This design was run with modified .lib files in place of the original ASAP7 PDK's. Gate delays, capacitances and power were changed (see the excerpt below), so these are not the results of the original ASAP7. The PDK's .lef, .gds and wire RC files are unchanged.

### src/rtl/shift_add_multiplier_pkg.sv
// Shared types and default sizes for the shift-and-add multiplier.
// Holds the FSM state encoding and the default operand/accumulator widths.
// No logic; imported by the multiplier top and its adder.
package shift_add_multiplier_pkg;

  typedef enum logic [1:0] {
    IDLE = 2'd0,
    CALC = 2'd1,
    DONE = 2'd2
  } state_t;

  localparam int DEF_WIDTH  = 4;
  localparam int DEF_ACC_W  = 12;
  localparam int DEF_PROD_W = 2 * DEF_WIDTH;

endpackage

### src/rtl/shift_add_multiplier_add_w_carry.sv
// Combinational W-bit ripple-carry adder with carry-in tied low and a carry-out.
// Latency: purely combinational.
// Backpressure: none; it is a leaf arithmetic cell.
module add_w_carry
  import shift_add_multiplier_pkg::*;
#(
  parameter int W = DEF_WIDTH
) (
  input  logic [W-1:0] x,
  input  logic [W-1:0] y,
  output logic [W-1:0] sum,
  output logic         cout
);

  logic [W:0] carry;

  assign carry[0] = 1'b0;

  // One full adder per bit, carry rippling from LSB to MSB
  for (genvar i = 0; i < W; i++) begin : g_fa
    assign sum[i]       = x[i] ^ y[i] ^ carry[i];
    assign carry[i + 1] = (x[i] & y[i]) | (carry[i] & (x[i] ^ y[i]));
  end

  assign cout = carry[W];

endmodule

### src/rtl/shift_add_multiplier.sv
// Sequential unsigned WIDTH x WIDTH multiplier, one multiplier bit per clock.
// Latency: product valid WIDTH+1 cycles after the accept cycle; II = WIDTH+2.
// Backpressure: holds the product in DONE until out_ready; in_ready low while busy.
// Optional running accumulator of products is enabled by defining MUL_ACCUM_EN.
module shift_add_multiplier
  import shift_add_multiplier_pkg::*;
#(
  parameter int WIDTH = DEF_WIDTH,
  parameter int ACC_W = DEF_ACC_W
) (
  input  logic                 clk,
  input  logic                 rst_n,
  input  logic                 in_valid,
  output logic                 in_ready,
  input  logic [WIDTH-1:0]     a,
  input  logic [WIDTH-1:0]     b,
  output logic                 out_valid,
  input  logic                 out_ready,
`ifdef MUL_ACCUM_EN
  input  logic                 acc_clr,
  output logic [ACC_W-1:0]     acc,
`endif
  output logic [2*WIDTH-1:0]   p
);

  localparam int PW    = 2 * WIDTH;
  localparam int CNT_W = (WIDTH > 1) ? $clog2(WIDTH) : 1;
  localparam logic [CNT_W-1:0] LAST_STEP = CNT_W'(WIDTH - 1);

  state_t           state;
  logic [PW-1:0]    prod;
  logic [WIDTH-1:0] mcand;
  logic [CNT_W-1:0] cnt;

  logic [WIDTH-1:0] addend;
  logic [WIDTH-1:0] sum;
  logic             carry_out;
  logic [PW-1:0]    prod_nxt;
  logic             last_step;

  // Upper half of the product register plus the multiplicand when the current multiplier bit is set
  assign addend = prod[0] ? mcand : '0;

  add_w_carry #(.W(WIDTH)) u_add (
    .x    (prod[PW-1:WIDTH]),
    .y    (addend),
    .sum  (sum),
    .cout (carry_out)
  );

  // Adder result re-enters the top half while the consumed multiplier bit shifts out
  assign prod_nxt  = {carry_out, sum, prod[WIDTH-1:1]};
  assign last_step = (state == CALC) && (cnt == LAST_STEP);
  assign p         = prod;

  // Control FSM with registered handshake outputs; the datapath shifts only in CALC
  always_ff @(posedge clk or negedge rst_n) begin
    if (!rst_n) begin
      state     <= IDLE;
      prod      <= '0;
      mcand     <= '0;
      cnt       <= '0;
      in_ready  <= 1'b1;
      out_valid <= 1'b0;
    end else begin
      case (state)
        IDLE: begin
          if (in_valid) begin
            mcand    <= a;
            prod     <= {{WIDTH{1'b0}}, b};
            cnt      <= '0;
            in_ready <= 1'b0;
            state    <= CALC;
          end
        end
        CALC: begin
          prod <= prod_nxt;
          cnt  <= cnt + 1'b1;
          if (cnt == LAST_STEP) begin
            out_valid <= 1'b1;
            state     <= DONE;
          end
        end
        DONE: begin
          // Returning to IDLE here means the next accept is at least one cycle later
          if (out_ready) begin
            out_valid <= 1'b0;
            in_ready  <= 1'b1;
            state     <= IDLE;
          end
        end
        default: begin
          in_ready  <= 1'b1;
          out_valid <= 1'b0;
          state     <= IDLE;
        end
      endcase
    end
  end

`ifdef MUL_ACCUM_EN
  // Running sum updated as each product completes; clear wins over a same-cycle update
  always_ff @(posedge clk or negedge rst_n) begin
    if (!rst_n) begin
      acc <= '0;
    end else if (acc_clr) begin
      acc <= '0;
    end else if (last_step) begin
      acc <= acc + ACC_W'(prod_nxt);
    end
  end
`else
  logic unused_ok;
  assign unused_ok = last_step;
`endif

endmodule
### config.mk
export PLATFORM = asap7
export DESIGN_NAME = shift_add_multiplier
export DESIGN_NICKNAME = d
export VERILOG_FILES = /design/src/rtl/shift_add_multiplier_pkg.sv /design/src/rtl/shift_add_multiplier_add_w_carry.sv /design/src/rtl/shift_add_multiplier.sv
export SDC_FILE = /design/constraint.sdc
export NUM_CORES = 1
export LEC_CHECK = 0
export ABC_CLOCK_PERIOD_IN_PS = 706
export BUFFER_PORTS_ARGS = -buffer_cell BUFx2_ASAP7_75t_R
export CAP_MARGIN = 20
export CELL_PAD_IN_SITES_DETAIL_PLACEMENT = 0
export CELL_PAD_IN_SITES_GLOBAL_PLACEMENT = 2
export CORE_UTILIZATION = 39
export CORNER = TC
export DETAILED_ROUTE_END_ITERATION = 16
export GPL_TIMING_DRIVEN = 0
export PLACE_DENSITY = 0.92
export REMOVE_ABC_BUFFERS = 1
export SETUP_SLACK_MARGIN = 40.0
export SYNTH_ARGS = -nofsm -noshare
export SYNTH_HDL_FRONTEND = slang
export SYNTH_HIERARCHICAL = 1
export SYNTH_MINIMUM_KEEP_SIZE = 0
export SYNTH_SLANG_ARGS = --single-unit
export TC_NLDM_LIB_FILES = /design/modified/asap7sc7p5t_AO_RVT_TT_nldm_211120.lib /design/modified/asap7sc7p5t_INVBUF_RVT_TT_nldm_220122.lib /design/modified/asap7sc7p5t_OA_RVT_TT_nldm_211120.lib /design/modified/asap7sc7p5t_SIMPLE_RVT_TT_nldm_211120.lib /design/modified/asap7sc7p5t_SEQ_RVT_TT_nldm_220123.lib
### constraint.sdc
# times in ps, capacitances in fF
create_clock -name clk -period 706 [get_ports clk]
set_input_delay 70.6 -clock clk [delete_from_list [all_inputs] [get_ports clk]]
set_output_delay 70.6 -clock clk [all_outputs]
set_load 1 [all_outputs]
### asap7_excerpts/config.mk
# From asap7/config.mk (excerpt)
# A value set with ?= is a default, which the design's own settings replace.
export DONT_USE_CELLS          = *x1p*_ASAP7* *xp*_ASAP7*
export DONT_USE_CELLS          += SDF* ICG*
export IO_PLACER_H             ?= M4
export IO_PLACER_V             ?= M5
export MIN_ROUTING_LAYER       ?= M2
export MIN_CLK_ROUTING_LAYER   ?= M4
export MAX_ROUTING_LAYER       ?= M7
### asap7_excerpts/tech.lef
# From asap7/lef/asap7_tech_1x_201209.lef (excerpt)
LAYER M1
  TYPE ROUTING ;
  DIRECTION VERTICAL ;
  PITCH 0.036 ;
  WIDTH 0.018 ;
END M1
LAYER M2
  TYPE ROUTING ;
  DIRECTION HORIZONTAL ;
  WIDTH 0.018 ;
  PITCH 0.045 0.036 ;
END M2
LAYER M3
  TYPE ROUTING ;
  DIRECTION VERTICAL ;
  PITCH 0.036 ;
  WIDTH 0.018 ;
END M3
LAYER M4
  TYPE ROUTING ;
  DIRECTION HORIZONTAL ;
  PITCH 0.048 ;
  WIDTH 0.024 ;
END M4
LAYER M5
  TYPE ROUTING ;
  DIRECTION VERTICAL ;
  PITCH 0.048 ;
  WIDTH 0.024 ;
END M5
LAYER M6
  TYPE ROUTING ;
  DIRECTION HORIZONTAL ;
  PITCH 0.064 ;
  WIDTH 0.032 ;
END M6
LAYER M7
  TYPE ROUTING ;
  DIRECTION VERTICAL ;
  PITCH 0.064 ;
  WIDTH 0.032 ;
  TYPE ROUTING ;
  DIRECTION VERTICAL ;
END M7
# From asap7/lef/asap7sc7p5t_28_R_1x_220121a.lef (excerpt)
SITE asap7sc7p5t
  CLASS CORE ;
  SIZE 0.054 BY 0.270 ;
END asap7sc7p5t
### asap7_excerpts/setRC.tcl
# From asap7/setRC.tcl (excerpt)
# Resistance in kohm and capacitance in fF, per um of wire. Final timing uses extracted values instead.
set_layer_rc -layer M2 -resistance 4.62311E-02 -capacitance 1.84542E-01
set_layer_rc -layer M3 -resistance 3.63251E-02 -capacitance 1.53955E-01
set_layer_rc -layer M4 -resistance 2.03083E-02 -capacitance 1.89434E-01
set_layer_rc -layer M5 -resistance 1.93005E-02 -capacitance 1.71593E-01
set_layer_rc -layer M6 -resistance 1.18619E-02 -capacitance 1.76146E-01
set_layer_rc -layer M7 -resistance 1.25311E-02 -capacitance 1.47030E-01
set_wire_rc -signal -resistance 3.23151E-02 -capacitance 1.73323E-01
set_wire_rc -clock -resistance 5.13971E-02 -capacitance 1.44549E-01
### asap7_excerpts/modified/cells.lib
/* modified .lib (not the original values) */
/* An excerpt, not the whole library; the values are the modified ones that the flow read. It holds,
   for a selection of cell families, the type with the most instances after synthesis of run 1. It
   also covers part of the worst setup path after synthesis of run 1. Delay tables are given for
   some arcs of that path, cut to the rows and columns near its slews and loads. Of an arc's
   conditions, only those that set its delay on the path are kept. The other tables are samples, cut
   to their first index points. All files have the units and conditions of the first. Other cells,
   attributes and tables are omitted. */
/* /design/modified/asap7sc7p5t_AO_RVT_TT_nldm_211120.lib (modified) */
library (asap7sc7p5t_AO_RVT_TT_nldm_211120) {
  delay_model : table_lookup;
  capacitive_load_unit (1,ff);
  leakage_power_unit : "1pW";
  time_unit : "1ps";
  voltage_unit : "1V";
  input_threshold_pct_fall : 50;
  input_threshold_pct_rise : 50;
  nom_voltage : 0.7;
  output_threshold_pct_fall : 50;
  output_threshold_pct_rise : 50;
  slew_lower_threshold_pct_fall : 10;
  slew_lower_threshold_pct_rise : 10;
  slew_upper_threshold_pct_fall : 90;
  slew_upper_threshold_pct_rise : 90;
  lu_table_template (delay_template_7x7_x1) {
    variable_1 : input_net_transition;
    variable_2 : total_output_net_capacitance;
  }
  power_lut_template (power_template_7x7_x1) {
    variable_1 : input_transition_time;
    variable_2 : total_output_net_capacitance;
  }
  cell (AO32x1_ASAP7_75t_R) {
    area : 0.11664;
    leakage_power () {
      value : 73.7478;
    }
    pin (Y) {
      direction : output;
      function : "(A1 * A2 * A3) + (B1 * B2)";
      timing () {
        related_pin : "A3";
        timing_sense : positive_unate;
        timing_type : combinational;
        when : "(A1 * A2 * B1 * !B2)";
        cell_rise (delay_template_7x7_x1) {
          index_1 ("20, 40");
          index_2 ("0.72, 1.44");
          values ( \
            "27.6042, 31.6226", \
            "30.8147, 34.8758" \
          );
        }
      }
      internal_power () {
        related_pin : "B2";
        when : "(!A1 * !A2 * !A3 * B1)";
        rise_power (power_template_7x7_x1) {
          index_1 ("5, 10, 20");
          index_2 ("0.72, 1.44");
          values ( \
            "0.114034, 0.118169", \
            "0.111232, 0.11532", \
            "0.106933, 0.109986" \
          );
        }
      }
    }
    pin (A1) {
      direction : input;
      capacitance : 0.487327;
    }
    pin (A2) {
      direction : input;
      capacitance : 0.404366;
    }
    pin (A3) {
      direction : input;
      capacitance : 0.451367;
    }
    pin (B1) {
      direction : input;
      capacitance : 0.429759;
    }
    pin (B2) {
      direction : input;
      capacitance : 0.389099;
    }
  }
}
/* /design/modified/asap7sc7p5t_INVBUF_RVT_TT_nldm_220122.lib (modified) */
library (asap7sc7p5t_INVBUF_RVT_TT_nldm_211120) {
  lu_table_template (delay_template_7x7_x1) {
    variable_1 : input_net_transition;
    variable_2 : total_output_net_capacitance;
  }
  power_lut_template (power_template_7x7_x1) {
    variable_1 : input_transition_time;
    variable_2 : total_output_net_capacitance;
  }
  cell (BUFx2_ASAP7_75t_R) {
    area : 0.0729;
    pin (Y) {
      direction : output;
      function : "A";
      timing () {
        related_pin : "A";
        timing_sense : positive_unate;
        timing_type : combinational;
        cell_rise (delay_template_7x7_x1) {
          index_1 ("5, 10, 20, 40");
          index_2 ("2.88, 5.76");
          values ( \
            "27.6678, 35.831", \
            "30.0015, 38.3142", \
            "34.4453, 42.5724", \
            "41.904, 50.1159" \
          );
        }
      }
    }
    pin (A) {
      direction : input;
      capacitance : 0.395366;
    }
  }
  cell (BUFx3_ASAP7_75t_R) {
    area : 0.08748;
    leakage_power () {
      value : 157.57;
    }
    pin (Y) {
      direction : output;
      function : "A";
    }
    pin (A) {
      direction : input;
      capacitance : 0.465897;
    }
  }
  cell (INVx1_ASAP7_75t_R) {
    area : 0.04374;
    leakage_power () {
      value : 46.0429;
    }
    pin (Y) {
      direction : output;
      function : "!A";
      timing () {
        related_pin : "A";
        timing_sense : negative_unate;
        timing_type : combinational;
        cell_rise (delay_template_7x7_x1) {
          index_1 ("20, 40, 80");
          index_2 ("0.72, 1.44");
          values ( \
            "16.9261, 22.2922", \
            "22.9073, 30.22", \
            "30.7823, 41.06" \
          );
        }
      }
      internal_power () {
        related_pin : "A";
        rise_power (power_template_7x7_x1) {
          index_1 ("5, 10");
          index_2 ("0.72, 1.44, 2.88");
          values ( \
            "0.239505, 0.245771, 0.250005", \
            "0.228987, 0.234899, 0.236709" \
          );
        }
      }
    }
    pin (A) {
      direction : input;
      capacitance : 0.51454;
    }
  }
}
/* /design/modified/asap7sc7p5t_SIMPLE_RVT_TT_nldm_211120.lib (modified) */
library (asap7sc7p5t_SIMPLE_RVT_TT_nldm_211120) {
  lu_table_template (delay_template_7x7_x1) {
    variable_1 : input_net_transition;
    variable_2 : total_output_net_capacitance;
  }
  cell (AND2x4_ASAP7_75t_R) {
    area : 0.1458;
    pin (Y) {
      direction : output;
      function : "(A * B)";
      timing () {
        related_pin : "B";
        timing_sense : positive_unate;
        timing_type : combinational;
        cell_fall (delay_template_7x7_x1) {
          index_1 ("20, 40, 80");
          index_2 ("2.88, 5.76");
          values ( \
            "33.4911, 37.8346", \
            "42.4732, 46.9067", \
            "54.9683, 59.8019" \
          );
        }
      }
    }
    pin (A) {
      direction : input;
      capacitance : 0.808028;
    }
    pin (B) {
      direction : input;
      capacitance : 0.779269;
    }
  }
  cell (AND3x1_ASAP7_75t_R) {
    area : 0.08748;
    leakage_power () {
      value : 72.5472;
    }
    pin (Y) {
      direction : output;
      function : "(A * B * C)";
    }
    pin (A) {
      direction : input;
      capacitance : 0.465906;
    }
    pin (B) {
      direction : input;
      capacitance : 0.436882;
    }
    pin (C) {
      direction : input;
      capacitance : 0.436309;
    }
  }
  cell (FAx1_ASAP7_75t_R) {
    area : 0.20412;
    leakage_power () {
      value : 241.895;
    }
    pin (CON) {
      direction : output;
      function : "(!A * !B) + (!A * !CI) + (!B * !CI)";
    }
    pin (SN) {
      direction : output;
      function : "(A * B * !CI) + (A * !B * CI) + (!A * B * CI) + (!A * !B * !CI)";
      timing () {
        related_pin : "CON";
        timing_sense : negative_unate;
        timing_type : combinational_fall;
        when : "(A * B * !CI)";
        cell_fall (delay_template_7x7_x1) {
          index_1 ("40, 80");
          index_2 ("0.72, 1.44");
          values ( \
            "23.9554, 30.3587", \
            "31.2059, 40.0183" \
          );
        }
      }
    }
    pin (A) {
      direction : input;
      capacitance : 1.66253;
    }
    pin (B) {
      direction : input;
      capacitance : 1.81701;
    }
    pin (CI) {
      direction : input;
      capacitance : 1.35996;
    }
  }
  cell (NOR2x1_ASAP7_75t_R) {
    area : 0.08748;
    leakage_power () {
      value : 79.6009;
    }
    pin (Y) {
      direction : output;
      function : "(!A * !B)";
      timing () {
        related_pin : "B";
        timing_sense : negative_unate;
        timing_type : combinational;
        cell_fall (delay_template_7x7_x1) {
          index_1 ("20, 40");
          index_2 ("1.44, 2.88");
          values ( \
            "21.2128, 28.4098", \
            "27.9914, 37.4721" \
          );
        }
      }
    }
    pin (A) {
      direction : input;
      capacitance : 1.00136;
    }
    pin (B) {
      direction : input;
      capacitance : 1.01718;
    }
  }
  cell (OR2x2_ASAP7_75t_R) {
    area : 0.08748;
    leakage_power () {
      value : 87.1079;
    }
    pin (Y) {
      direction : output;
      function : "(A) + (B)";
      timing () {
        related_pin : "A";
        timing_sense : positive_unate;
        timing_type : combinational;
        cell_rise (delay_template_7x7_x1) {
          index_1 ("5, 10, 20");
          index_2 ("1.44, 2.88, 5.76");
          values ( \
            "17.9425, 21.2142, 27.0668", \
            "19.6533, 22.9404, 28.7958", \
            "22.9188, 26.1636, 32.0165" \
          );
        }
      }
    }
    pin (A) {
      direction : input;
      capacitance : 0.471247;
    }
    pin (B) {
      direction : input;
      capacitance : 0.484311;
    }
  }
  cell (TIEHIx1_ASAP7_75t_R) {
    area : 0.04374;
    leakage_power () {
      value : 0.657625;
    }
    pin (H) {
      direction : output;
      function : "1";
    }
  }
  cell (XOR2x1_ASAP7_75t_R) {
    area : 0.17496;
    leakage_power () {
      value : 271.523;
    }
    pin (Y) {
      direction : output;
      function : "(A * !B) + (!A * B)";
      timing () {
        related_pin : "A";
        timing_sense : positive_unate;
        timing_type : combinational;
        when : "!B";
        cell_rise (delay_template_7x7_x1) {
          index_1 ("5, 10, 20");
          index_2 ("0.72, 1.44");
          values ( \
            "19.4241, 22.9868", \
            "21.3563, 24.8492", \
            "24.9889, 28.4468" \
          );
        }
      }
    }
    pin (A) {
      direction : input;
      capacitance : 1.41267;
    }
    pin (B) {
      direction : input;
      capacitance : 1.416;
    }
  }
}
/* /design/modified/asap7sc7p5t_SEQ_RVT_TT_nldm_220123.lib (modified) */
library (asap7sc7p5t_SEQ_RVT_TT_nldm_220123) {
  lu_table_template (delay_template_7x7) {
    variable_1 : input_net_transition;
    variable_2 : total_output_net_capacitance;
  }
  power_lut_template (passive_power_template_7x1) {
    variable_1 : input_transition_time;
  }
  cell (DFFASRHQNx1_ASAP7_75t_R) {
    area : 0.37908;
    leakage_power () {
      value : 323.182;
    }
    pin (QN) {
      direction : output;
      function : "IQN";
      timing () {
        related_pin : "CLK";
        timing_sense : non_unate;
        timing_type : rising_edge;
        cell_rise (delay_template_7x7) {
          index_1 ("5, 10, 20");
          index_2 ("0.72, 1.44");
          values ( \
            "58.9789, 64.9435", \
            "60.9623, 66.9249", \
            "64.821, 70.8035" \
          );
        }
      }
    }
    pin (CLK) {
      direction : input;
      capacitance : 0.472157;
      internal_power () {
        when : "(!D * !RESETN * !SETN * !QN)";
        rise_power (passive_power_template_7x1) {
          index_1 ("5, 10");
          values ( \
            "0.403191, 0.398803" \
          );
        }
      }
    }
    pin (D) {
      direction : input;
      capacitance : 0.572913;
    }
    pin (RESETN) {
      direction : input;
      capacitance : 0.754586;
    }
    pin (SETN) {
      direction : input;
      capacitance : 1.10104;
    }
    ff (IQN,IQNN) {
      clear : "!SETN";
      clocked_on : "CLK";
      next_state : "!D";
      preset : "!RESETN";
    }
  }
}
(results with the modified .lib)
# Cells and area after synthesis of run 1, for the excerpt's cell types
synth_cell_usage:
  columns: ["lib_cell", "n", "area_um2"]
  rows:
  - ["INVx1", 22, 0.962]
  - ["DFFASRHQNx1", 18, 6.823]
  - ["AO32x1", 9, 1.050]
  - ["NOR2x1", 8, 0.700]
  - ["AND3x1", 6, 0.525]
  - ["BUFx3", 6, 0.525]
  - ["FAx1", 3, 0.612]
  - ["AND2x4", 3, 0.437]
  - ["XOR2x1", 1, 0.175]
  - ["OR2x2", 1, 0.087]
  - ["BUFx2", 1, 0.073]
  - ["TIEHIx1", 1, 0.044]
  - ["other types (12)", 24, 2.741]
  - ["total", 103, 14.755]

# Cell delays on the worst setup path before layout of run 1
# Ideal clock, no wire load.
synth_path_start:
  path_kind: "reg2reg"
  launch_clock_arrival_ps: 0.0
synth_arcs:
  columns: ["lib_cell", "pins", "edges", "input_transition_ps", "fanout", "load_cap_fF", "arc_delay_ps", "t_out_ps"]
  rows:
  - ["DFFASRHQNx1", "CLK->QN", "rise->rise", 0.0, 1, 0.40, 54.3, 54.3]
  - ["BUFx2", "A->Y", "rise->rise", 18.2, 7, 5.45, 40.9, 95.2]
  - ["NOR2x1", "B->Y", "rise->fall", 37.3, 2, 2.16, 31.6, 126.9]
  - ["AND2x4", "B->Y", "fall->fall", 36.2, 1, 1.36, 38.4, 165.3]
  - ["FAx1", "CI->CON", "fall->rise", 11.7, 1, 0.51, 24.8, 190.1]
  - ["INVx1", "A->Y", "rise->fall", 46.1, 1, 1.36, 26.6, 216.7]
  - ["FAx1", "CI->CON", "fall->rise", 29.2, 1, 0.51, 31.9, 248.5]
  - ["INVx1", "A->Y", "rise->fall", 46.1, 1, 1.36, 26.6, 275.1]
  - ["FAx1", "CI->CON", "fall->rise", 29.2, 1, 0.51, 31.9, 306.9]
  - ["FAx1", "CON->SN", "rise->fall", 46.1, 1, 0.51, 23.1, 330.1]
  - ["INVx1", "A->Y", "fall->rise", 33.5, 1, 0.45, 18.5, 348.5]
  - ["AO32x1", "A3->Y", "rise->rise", 20.0, 1, 0.47, 26.2, 374.7]
  - ["BUFx3", "A->Y", "rise->rise", 13.5, 1, 0.57, 22.7, 397.5]
synth_path_end:
  arrival_ps: 397.5
  required_ps: 684.4
  slack_ps: 286.9

(results with the modified .lib)
==> results.md, run 1 <==
- Status: finished clean
- Cell Area, Synth: 14.76 sq um
- Avg Cell Area, Syn: 0.1433 sq um
- Worst stage delay on the critical path: 106 ps
- P&R area growth vs syn: 19.56%
- H-Tree Depth: 1
- M2 wire length: 106 um
- Synth top cells by count: 22 x INVx1, 18 x DFFASRHQNx1, 9 x AO32x1, 8 x AO21x1, 8 x NOR2x1
- Clock Latency Late Sink: 60 ps
- Fin util: 48.67%
- Residual DRC: 0
- Wire per inst: 1.391 um
- Total Routing Usage GR: 4.963%
- Layout Cells excl Fill: 179
- Setup repair bufs after CTS: 0
- Hold WS: 19.25 ps
- Iter 0 DRT Violations: 37
- Worst slew pin tran: 114.9 ps
- Cell accounting for the most synthesized area: DFFASRHQNx1
- Highest clock rate: 2.310 GHz
- Worst flop-to-flop path startpoint: p[0]
- Ranking of synthesized cells by area: DFFASRHQNx1 46%, AO32x1 7.1%, INVx1 6.5%
- Top FF cell, synth: DFFASRHQNx1
- Min-Delay Path Class: input port to async pin
- Starting density of the core: 40.71%
- Rel. slew slack: 64.10%
- Post-CTS Hold Buffers: 0
- WL final: 249 um
- CTS tree: built
- Global-route wire length before repair: 419 um
- IO Port Bufs: 21
- Drt pass-1 iters: 3
- WL M3: 111 um
- Share of cells above drive strength 1: 28.15%
- Share of the synthesized area in the top cell type: 46.25%
- I/O Pins: 22
- Worst-path cell chain: NOR2x1 > AND2x4 > FAx1 > INVx1 > FAx1 > INVx1 > FAx1 > INVx1 > AO32x1
- Largest net degree at the start of global routing: 19
- M4 Wirelength: 22 um
- Max Cap Viol: 0
- Finish-stage setup viols: 0
- Register bit total from synthesis: 18
- Longest Clk Path Bufs: 2
- TritonCTS Sinks: 18
- Ant diodes: 0
- Critical path required time: 747 ps
- Total grt overflow: 0
- Via-to-Cell Ratio: 5.380
- Cts repair resizes: 0
- Critical Path Start Type: flop
- Fill count: 219
- Peak supply drop: 0.002491 V
- Worst Path Max Fanout: 7
- Die X: 8.150 um
- Gate Count Post-Synth: 103
- Die Area: 66.42 sq um
- Final period util: 61.33%
- Fin Setup TNS: 0 ps
- Power density over cell area: 11,430 nW/um^2
- Detailed-route via count: 963
- Setup Skew: 4.423 ps
- CP endpoint kind: flop
- Seq/Total Area, Yosys: 46.25%
- Worst Setup SP: p[0]
- GPL Wtd Cong: 0.4654
- Vias in the first global route: 940
- CTS root buf: BUFx2
- Clk pin slew, worst setup/hold paths: 40 ps
- Synthesis warning total: 33
- CP Class: flop to flop
- Ys async rst share: 100.0%
- RSZ-0062 raised after global routing: false
- DP HPWL: 190.5 um
- Crit path max-delay family: adder cells
- Static Leak: 8.814 nW
- Placed insts: 176
- Nets: 152
- CTS buffer count: 3
- Crit-path slowest cell: DFFASRHQNx1
- Cell with the most instances after synthesis: INVx1
- Endpoints failing hold: 0
- Yosys cell types: 24
- Final Max Tran Viols: 0
- Routed Antenna Nets: 0
- Rows: 22
- Std-Cell Core Area: 36.25 sq um
- Die Y: 8.150 um
- Worst path bufs/invs: 3
- CP arrival: 474 ps
- Min Tclk post-route: 433.0 ps
==> sequential cells by signal, summed over array words and instances (netlist names) <==
register and cells:
p 8, state 2, out_valid 1, in_ready 1
mcand 4, cnt 2
==> layer usage <==
layer	global-route usage (%)	up-vias	share of wire (%)
M1	-	372	-
M2	11.92	533	43
M3	8.585	48	45
M4	2.229	10	8.8
M5	1.884	0	3.2
M6	0	0	0
M7	0	-	0
==> layout by cell type, fill, tap and decap left out, drive strengths merged <==
cell type and count:
AOI211 2, AOI22 1, AND4 1, OR2 1
AO21 9, DFFASRHQN 18, AO32 9, BUF 24
FA 3, INV 25, AOI21 1, NOR2 8
AND3 6, AO211 1, TIEHI 18, XOR2 1
AND2 5, AO221 2
==> power breakdown <==
group          leakage (nW)  switching (mW)  internal (mW)
Sequential             3.42          0.0149         0.0748
Combinational          5.24          0.0370         0.0598
Clock                 0.158         0.00868        0.00649
==> metrics by stage <==
stage          setup WS, ps  area, sq um  total power, mW
2_1_floorplan         299.0        14.61           0.1683
3_3_place_gp          275.6        17.42           0.1874
3_5_place_dp          272.7        17.42           0.1888
4_1_cts               266.0        17.64           0.2030
5_1_grt               250.2        17.64           0.2089
6_report              273.0        17.64           0.2016
==> logic make-up (layout without fill, tap and decap cells) <==
group                      Yosys count  count (layout)  share of synthesized area, %
buffers and inverters               34              49                         13.83
adders and majority gates            3               3                         4.150
other                                1              18                        0.2964
DFF                                 18              18                         46.25
xor gates and xnor gates             1               1                         1.186
and+or+nand+nor                     21              21                         13.83
AOI/OAI and AO/OA                   25              25                         20.45
==> cell type report <==
class                   instances  area [sq um]  share of cell area, %
well taps                      44         1.283                  7.273
inverters                      25         1.152                  6.529
flip-flops and latches         18         6.823                  38.68
tie cells                      18        0.7873                  4.463
multi-input cells              50         5.847                  33.14
clock buffers                   3        0.2187                  1.240
repair buffers                 21         1.531                  8.678
==> final timing paths <==
kind | endpoint | slack (ps) | depth (start not counted)
min reg2reg | in_ready | 69 | 1
min | state[1] | 19 | 1
min in group clk | mcand[1] | 27 | 2
max | p[6] | 273 | 9
max in group asynchronous | in_ready | 627 | 1
max reg2reg | p[6] | 273 | 9
No activity file was read; power rests on OpenSTA's default activity.
==> run 2, diff against run 1 <==
--- a/config.mk
+++ b/config.mk
@@ -5,16 +5,16 @@
 export SDC_FILE = /design/constraint.sdc
 export NUM_CORES = 1
 export LEC_CHECK = 0
-export ABC_CLOCK_PERIOD_IN_PS = 706
+export ABC_CLOCK_PERIOD_IN_PS = 350
 export BUFFER_PORTS_ARGS = -buffer_cell BUFx2_ASAP7_75t_R
 export CAP_MARGIN = 20
 export CELL_PAD_IN_SITES_DETAIL_PLACEMENT = 0
 export CELL_PAD_IN_SITES_GLOBAL_PLACEMENT = 2
-export CORE_UTILIZATION = 39
+export CORE_UTILIZATION = 32
 export CORNER = TC
 export DETAILED_ROUTE_END_ITERATION = 16
 export GPL_TIMING_DRIVEN = 0
-export PLACE_DENSITY = 0.92
+export PLACE_DENSITY = 0.82
 export REMOVE_ABC_BUFFERS = 1
 export SETUP_SLACK_MARGIN = 40.0
 export SYNTH_ARGS = -nofsm -noshare
==> constraint.sdc (replaced) <==
# times in ps, capacitances in fF
create_clock -name clk -period 350 [get_ports clk]
set_input_delay 35 -clock clk [delete_from_list [all_inputs] [get_ports clk]]
set_output_delay 35 -clock clk [all_outputs]
set_load 1 [all_outputs]
(results with the modified .lib)
==> results.md, run 2 (synthesis results as in run 1) <==
- CTS root buf: BUFx2 (unchanged)
- Ant diodes: 0 (unchanged)
- Setup ws final: -42.62 ps (was 273.0 ps)
- Worst R2R Setup Slack: -43 ps (was 273 ps)
- Commonest non-fill, non-tap cell in the layout: BUFx2 (unchanged)
- M2 wire length: 114 um (was 106 um)
- Endpoints failing hold: 0 (unchanged)
- Worst stage delay on the critical path: 83 ps (was 106 ps)
- Iter 0 DRT Violations: 40 (was 37)
- Crit path max-delay family: adder cells (unchanged)
- TritonCTS Sinks: 18 (unchanged)
- Final Max Tran Viols: 0 (unchanged)
- Status: finished, violations left (was finished clean)
- Detailed-route via count: 994 (was 963)
- CTS buffer count: 3 (unchanged)
- H-Tree Depth: 1 (unchanged)
- CP Class: flop to flop (unchanged)
- Min-Delay Path Class: input port to async pin (unchanged)
- Total Routing Usage GR: 4.524% (was 4.963%)
- Worst Path Max Fanout: 2 (was 7)
- Via-to-Cell Ratio: 5.177 (was 5.380)
- Placed Area: 17.54 sq um (was 17.42 sq um)
- Std-Cell Core Area: 43.74 sq um (was 36.25 sq um)
- Critical Path Start Type: flop (unchanged)
- Vias in the first global route: 991 (was 940)
- Die X: 8.790 um (was 8.150 um)
- Residual DRC: 0 (unchanged)
- Total grt overflow: 0 (unchanged)
- Cts repair resizes: 0 (unchanged)
- Highest clock rate: 2.547 GHz (was 2.310 GHz)
- Hold WS: 1.943 ps (was 19.25 ps)
- Max Cap Viol: 0 (unchanged)
- IO Port Bufs: 21 (unchanged)
- Finish-stage setup viols: 2 (was 0)
- RSZ-0062 raised after global routing: true (was false)
- CTS tree: built (unchanged)
- Longest Clk Path Bufs: 2 (unchanged)
- Final period util: 112.2% (was 61.33%)
- Wire per inst: 1.370 um (was 1.391 um)
- Largest net degree at the start of global routing: 19 (unchanged)
- Starting density of the core: 33.73% (was 40.71%)
- Worst slew pin tran: 115.2 ps (was 114.9 ps)
- GPL Wtd Cong: 0.4901 (was 0.4654)
- WL M3: 115 um (was 111 um)
- Worst-path cell chain: NOR2x1 > AND2x4 > FAx1 > INVx1 > FAx1 > INVx1 > FAx1 > INVx1 > AO32x1 (unchanged)
- Worst path bufs/invs: 3 (unchanged)
- P&R area growth vs syn: 26.19% (was 19.56%)
- Rows: 24 (was 22)
- Critical path required time: 394 ps (was 747 ps)
- Fin Setup TNS: -49.97 ps (was 0 ps)
- Crit-path slowest cell: DFFASRHQNx1 (unchanged)
- Violated checks: negative setup slack
- Min Tclk post-route: 392.6 ps (was 433.0 ps)
- Most frequent cells in the layout: 29 x BUFx2, 22 x INVx1, 18 x DFFASRHQNx1, 18 x TIEHIx1, 9 x AO32x1 (was 24 x BUFx2, 22 x INVx1, 18 x DFFASRHQNx1, 18 x TIEHIx1, 9 x AO32x1)
- M4 Wirelength: 23 um (was 22 um)
- Share of cells above drive strength 1: 32.64% (was 28.15%)
- Max reg flops: 8 (unchanged)
- CP endpoint kind: flop (unchanged)
- Clock Latency Late Sink: 62 ps (was 60 ps)
- Post-route cell area: 18.62 sq um (was 17.64 sq um)
- Static Leak: 9.657 nW (was 8.814 nW)
- CP arrival: 436 ps (was 474 ps)
- DP HPWL: 199 um (was 190.5 um)
- Setup Skew: 5.124 ps (was 4.423 ps)
- Peak supply drop: 0.003203 V (was 0.002491 V)
- WL final: 263 um (was 249 um)
- Design Power: 0.4286 mW (was 0.2016 mW)
- Global-route wire length before repair: 446 um (was 419 um)
- Drt pass-1 iters: 4 (was 3)
- Die Area: 77.26 sq um (was 66.42 sq um)
- Power density over cell area: 23,020 nW/um^2 (was 11,430 nW/um^2)
- Nets: 160 (was 152)
- Rel. slew slack: 64.01% (was 64.10%)
- Routed Antenna Nets: 0 (unchanged)
- Die Y: 8.790 um (was 8.150 um)
- I/O Pins: 22 (unchanged)
- Clk pin slew, worst setup/hold paths: 45 ps (was 40 ps)
==> run 2: changes by cell type in the layout (fill, tap and decap cells not counted) <==
| cell | change |
|---|---|
| INVx2 | +1 |
| BUFx6f | +3 |
| BUFx2 | +5 |
==> run 2: worst register-to-register path: stages, from the launching register on <==
cell         delay (ps)
DFFASRHQNx1          83
NOR2x1               33
AND2x4               38
FAx1                 26
INVx1                28
FAx1                 34
INVx1                27
FAx1                 59
INVx1                19
AO32x1               28
==> run 2: layout make-up <==
| type | instances | area (sq um) |
|---|---|---|
| Clock buffer | 3 | 0.2187 |
| Clock inverter | 1 | 0.05832 |
| Fill cell | 252 | 25.12 |
| Inverter | 25 | 1.152 |
| Multi-Input combinational cell | 50 | 5.847 |
| Sequential cell | 18 | 6.823 |
| Tap cell | 48 | 1.400 |
| Tie cell | 18 | 0.7873 |
| Timing Repair Buffer | 29 | 2.333 |
==> run 2: final timing paths <==
check	cells after the start	end	from
setup reg to reg	9	p[6]	p[0]
min in group clk	4	p[1]	b[1]
hold reg to reg	1	in_ready	in_ready
max in group asynchronous	2	in_ready	rst_n
hold / removal	2	state[1]	rst_n
setup / recovery	9	p[6]	p[0]
==> run 2: what timing repair did <==
| item | 4_1_cts | 5_1_grt |
|---|---|---|
| hold buffers | 5 | 0 |
| endpoints found under the setup margin | 4 | 3 |
| pin swaps | 0 | 1 |
| setup buffers | 2 | 1 |
| hold endpoints to repair | 22 | 0 |
==> run 2: power by group <==
| part | internal (mW) | switching [mW] |
|---|---|---|
| clock | 0.0145 | 0.0194 |
| combinational | 0.137 | 0.0799 |
| sequential | 0.151 | 0.0270 |
| total | 0.302 | 0.126 |
==> run 2: layer usage <==
| layer | up-vias | share of wire (%) | global-route usage, % |
|---|---|---|---|
| M4 | 10 | 8.7 | 1.930 |
| M2 | 558 | 43 | 10.86 |
| M7 | - | 0 | 0 |
| M6 | 0 | 0 | 0 |
| M3 | 37 | 44 | 7.832 |
| M1 | 389 | - | - |
| M5 | 0 | 3.4 | 1.684 |
==> run 2: stage by stage <==
stage / util [%] / setup WS (ps) / cells
4_1_cts: 42.23 / -47.87 / 191
2_1_floorplan: - / -57.03 / 111
5_1_grt: 42.57 / -60.73 / 192
3_5_place_dp: 40.10 / -87.42 / 180
6_report: 42.57 / -42.62 / 192
3_3_place_gp: 40.10 / -81.01 / 180
==> run 3, diff against run 2 <==
--- a/config.mk
+++ b/config.mk
@@ -5,16 +5,16 @@
 export SDC_FILE = /design/constraint.sdc
 export NUM_CORES = 1
 export LEC_CHECK = 0
-export ABC_CLOCK_PERIOD_IN_PS = 350
-export BUFFER_PORTS_ARGS = -buffer_cell BUFx2_ASAP7_75t_R
+export ABC_CLOCK_PERIOD_IN_PS = 370
+export BUFFER_PORTS_ARGS = -buffer_cell BUFx3_ASAP7_75t_R
 export CAP_MARGIN = 20
 export CELL_PAD_IN_SITES_DETAIL_PLACEMENT = 0
 export CELL_PAD_IN_SITES_GLOBAL_PLACEMENT = 2
-export CORE_UTILIZATION = 32
+export CORE_UTILIZATION = 36
 export CORNER = TC
 export DETAILED_ROUTE_END_ITERATION = 16
 export GPL_TIMING_DRIVEN = 0
-export PLACE_DENSITY = 0.82
+export PLACE_DENSITY = 0.86
 export REMOVE_ABC_BUFFERS = 1
 export SETUP_SLACK_MARGIN = 40.0
 export SYNTH_ARGS = -nofsm -noshare
==> constraint.sdc (replaced) <==
# times in ps, capacitances in fF
create_clock -name clk -period 370 [get_ports clk]
set_input_delay 37 -clock clk [delete_from_list [all_inputs] [get_ports clk]]
set_output_delay 37 -clock clk [all_outputs]
set_load 1 [all_outputs]
(results with the modified .lib)
==> results.md, run 3 (synthesis results as in run 1) <==
- Max Cap Viol: 0 (unchanged)
- Via-to-Cell Ratio: 5.289 (was 5.177)
- Die Y: 8.402 um (was 8.790 um)
- Post-route cell area: 19.23 sq um (was 18.62 sq um)
- Worst flop-to-flop path startpoint: mcand[0] (was p[0])
- Detailed-route via count: 1,026 (was 994)
- Peak supply drop: 0.005025 V (was 0.003203 V)
- CTS tree: built (unchanged)
- Critical path required time: 413 ps (was 394 ps)
- Iter 0 DRT Violations: 15 (was 40)
- I/O Pins: 22 (unchanged)
- M4 Wirelength: 23 um (unchanged)
- Wire per inst: 1.340 um (was 1.370 um)
- GPL Wtd Cong: 0.4689 (was 0.4901)
- Ant diodes: 0 (unchanged)
- Clock network fraction of total power: 7.6% (was 7.9%)
- Worst slew pin tran: 116.1 ps (was 115.2 ps)
- Switching Fraction: 28.63% (was 29.46%)
- Critical Path Start Type: flop (unchanged)
- Endpoints failing hold: 0 (unchanged)
- Comb pwr share: 52.5% (was 50.6%)
- Drt pass-1 iters: 2 (was 4)
- Setup ws final: -24.68 ps (was -42.62 ps)
- Hold WS: 12.59 ps (was 1.943 ps)
- Die X: 8.402 um (was 8.790 um)
- DP HPWL: 192.4 um (was 199 um)
- Status: finished, violations left (unchanged)
- Nets: 164 (was 160)
- Sw Pwr: 0.1204 mW (was 0.1263 mW)
- Longest Clk Path Bufs: 2 (unchanged)
- Hold path depth: 3
- CP endpoint kind: flop (unchanged)
- Fin Setup TNS: -24.68 ps (was -49.97 ps)
- WL final: 260 um (was 263 um)
- Worst reg2reg endpoint: p[6] (unchanged)
- CP Class: flop to flop (unchanged)
- Static Leak: 10.57 nW (was 9.657 nW)
- Violated checks: negative setup slack (unchanged)
- Cts repair resizes: 0 (unchanged)
- H-Tree Depth: 1 (unchanged)
- TritonCTS Sinks: 18 (unchanged)
- RSZ-0062 raised after global routing: true (unchanged)
- Hold EP: mcand[3]
- Sequential group share of total power: 39.9% (was 41.5%)
- IO Port Bufs: 21 (unchanged)
- Total grt overflow: 0 (unchanged)
- Most frequent cells in the layout: 22 x INVx1, 21 x BUFx3, 18 x DFFASRHQNx1, 18 x TIEHIx1, 11 x BUFx2 (was 29 x BUFx2, 22 x INVx1, 18 x DFFASRHQNx1, 18 x TIEHIx1, 9 x AO32x1)
- CP arrival: 437 ps (was 436 ps)
- Die Area: 70.59 sq um (was 77.26 sq um)
- Int Power: 0.3003 mW (was 0.3023 mW)
- Worst Path Max Fanout: 2 (unchanged)
- Global-route wire length before repair: 438 um (was 446 um)
- Hold path start: a[3]
- Max reg flops: 8 (unchanged)
- Design Power: 0.4207 mW (was 0.4286 mW)
- Clk pin slew, worst setup/hold paths: 45 ps (about the same)
- Setup slack at placement: -68.06 ps (was -87.42 ps)
- Starting density of the core: 37.29% (was 33.73%)
- Setup Skew: 5.153 ps (was 5.124 ps)
- Highest clock rate: 2.534 GHz (was 2.547 GHz)
- CTS root buf: BUFx2 (unchanged)
- M2 wire length: 103 um (was 114 um)
- CTS buffer count: 3 (unchanged)
- Vias in the first global route: 1,007 (was 991)
- Clock Latency Late Sink: 62 ps (about the same)
- R2r worst-path depth: 9 (unchanged)
- P&R area growth vs syn: 30.34% (was 26.19%)
- Min Tclk post-route: 394.7 ps (was 392.6 ps)
- Rows: 23 (was 24)
- Share of cells above drive strength 1: 34.46% (was 32.64%)
- Commonest non-fill, non-tap cell in the layout: INVx1 (was BUFx2)
- Largest net degree at the start of global routing: 18 (was 19)
- Final period util: 106.7% (was 112.2%)
- Rel. slew slack: 63.71% (was 64.01%)
- Std-Cell Core Area: 39.57 sq um (was 43.74 sq um)
- Routed Antenna Nets: 0 (unchanged)
- Residual DRC: 0 (unchanged)
- Finish-stage setup viols: 1 (was 2)
- Fill count: 201 (was 252)
- Power density over cell area: 21,880 nW/um^2 (was 23,020 nW/um^2)
- Total Routing Usage GR: 4.996% (was 4.524%)
- Worst R2R Setup Slack: -25 ps (was -43 ps)
- WL M3: 120 um (was 115 um)
- Final Max Tran Viols: 0 (unchanged)
- Min-Delay Path Class: input port to flop (was input port to async pin)
- Placed Area: 17.79 sq um (was 17.54 sq um)
run 3: repair_timing:
item                                    in CTS  in global routing
setup buffers                                3                  1
pin swaps                                    1                  1
cloned                                       0                  0
endpoints found under the setup margin       3                  3
hold buffers                                 8                  0
endpoints found under the hold margin       22                  0
run 3: layout make-up:
| class | count | area (sq um) | area share, % |
|---|---|---|---|
| clock buffers | 3 | 0.2187 | 1.137 |
| clock inverters | 1 | 0.05832 | 0.3033 |
| inverters | 25 | 1.152 | 5.989 |
| multi-input cells | 50 | 5.847 | 30.40 |
| flip-flops and latches | 18 | 6.823 | 35.48 |
| well taps | 46 | 1.341 | 6.975 |
| tie cells | 18 | 0.7873 | 4.094 |
| repair buffers | 33 | 3.003 | 15.62 |
run 3: layer usage:
metal	up-vias	global-route usage, %	part of all wire, %
M7	-	0	0
M6	0	0	0
M5	0	2.142	5.0
M4	11	1.921	8.8
M3	55	9.925	46
M2	564	10.57	40
M1	396	-	-
run 3: power by group through the flow:
stage          registers (mW)  clock network [mW]  logic, mW
3_3_place_gp            0.174                   0      0.192
2_1_floorplan           0.170                   0      0.151
3_5_place_dp            0.175                   0      0.194
5_1_grt                 0.170              0.0341      0.230
4_1_cts                 0.168              0.0326      0.216
6_report                0.168              0.0320      0.221
run 3: how the worst max path moves through the flow:
stage	slack, ps	startpoint	depth (start not counted)	end
2_1_floorplan	-37	p[0]	9	p[6]
3_3_place_gp	-61	p[0]	9	p[6]
3_5_place_dp	-68	p[0]	9	p[6]
4_1_cts	-30	p[0]	9	p[6]
5_1_grt	-40	p[0]	9	p[6]
6_report	-25	mcand[0]	9	p[6]
run 3: stage by stage:
stage                     std cells  utilization [%]
after floorplan                 111                -
after global placement          178            44.95
after detailed placement        178            44.95
after CTS                       193            48.23
after global routing            194            48.60
final                           194            48.60
run 3: worst max-delay path, stage by stage (launching register included):
cell and delay [ps]:
DFFASRHQNx1 81, NOR2x1 32, AND2x4 37, FAx1 25
INVx1 28, FAx1 33, INVx1 29, FAx1 60
INVx1 21, AO32x1 29
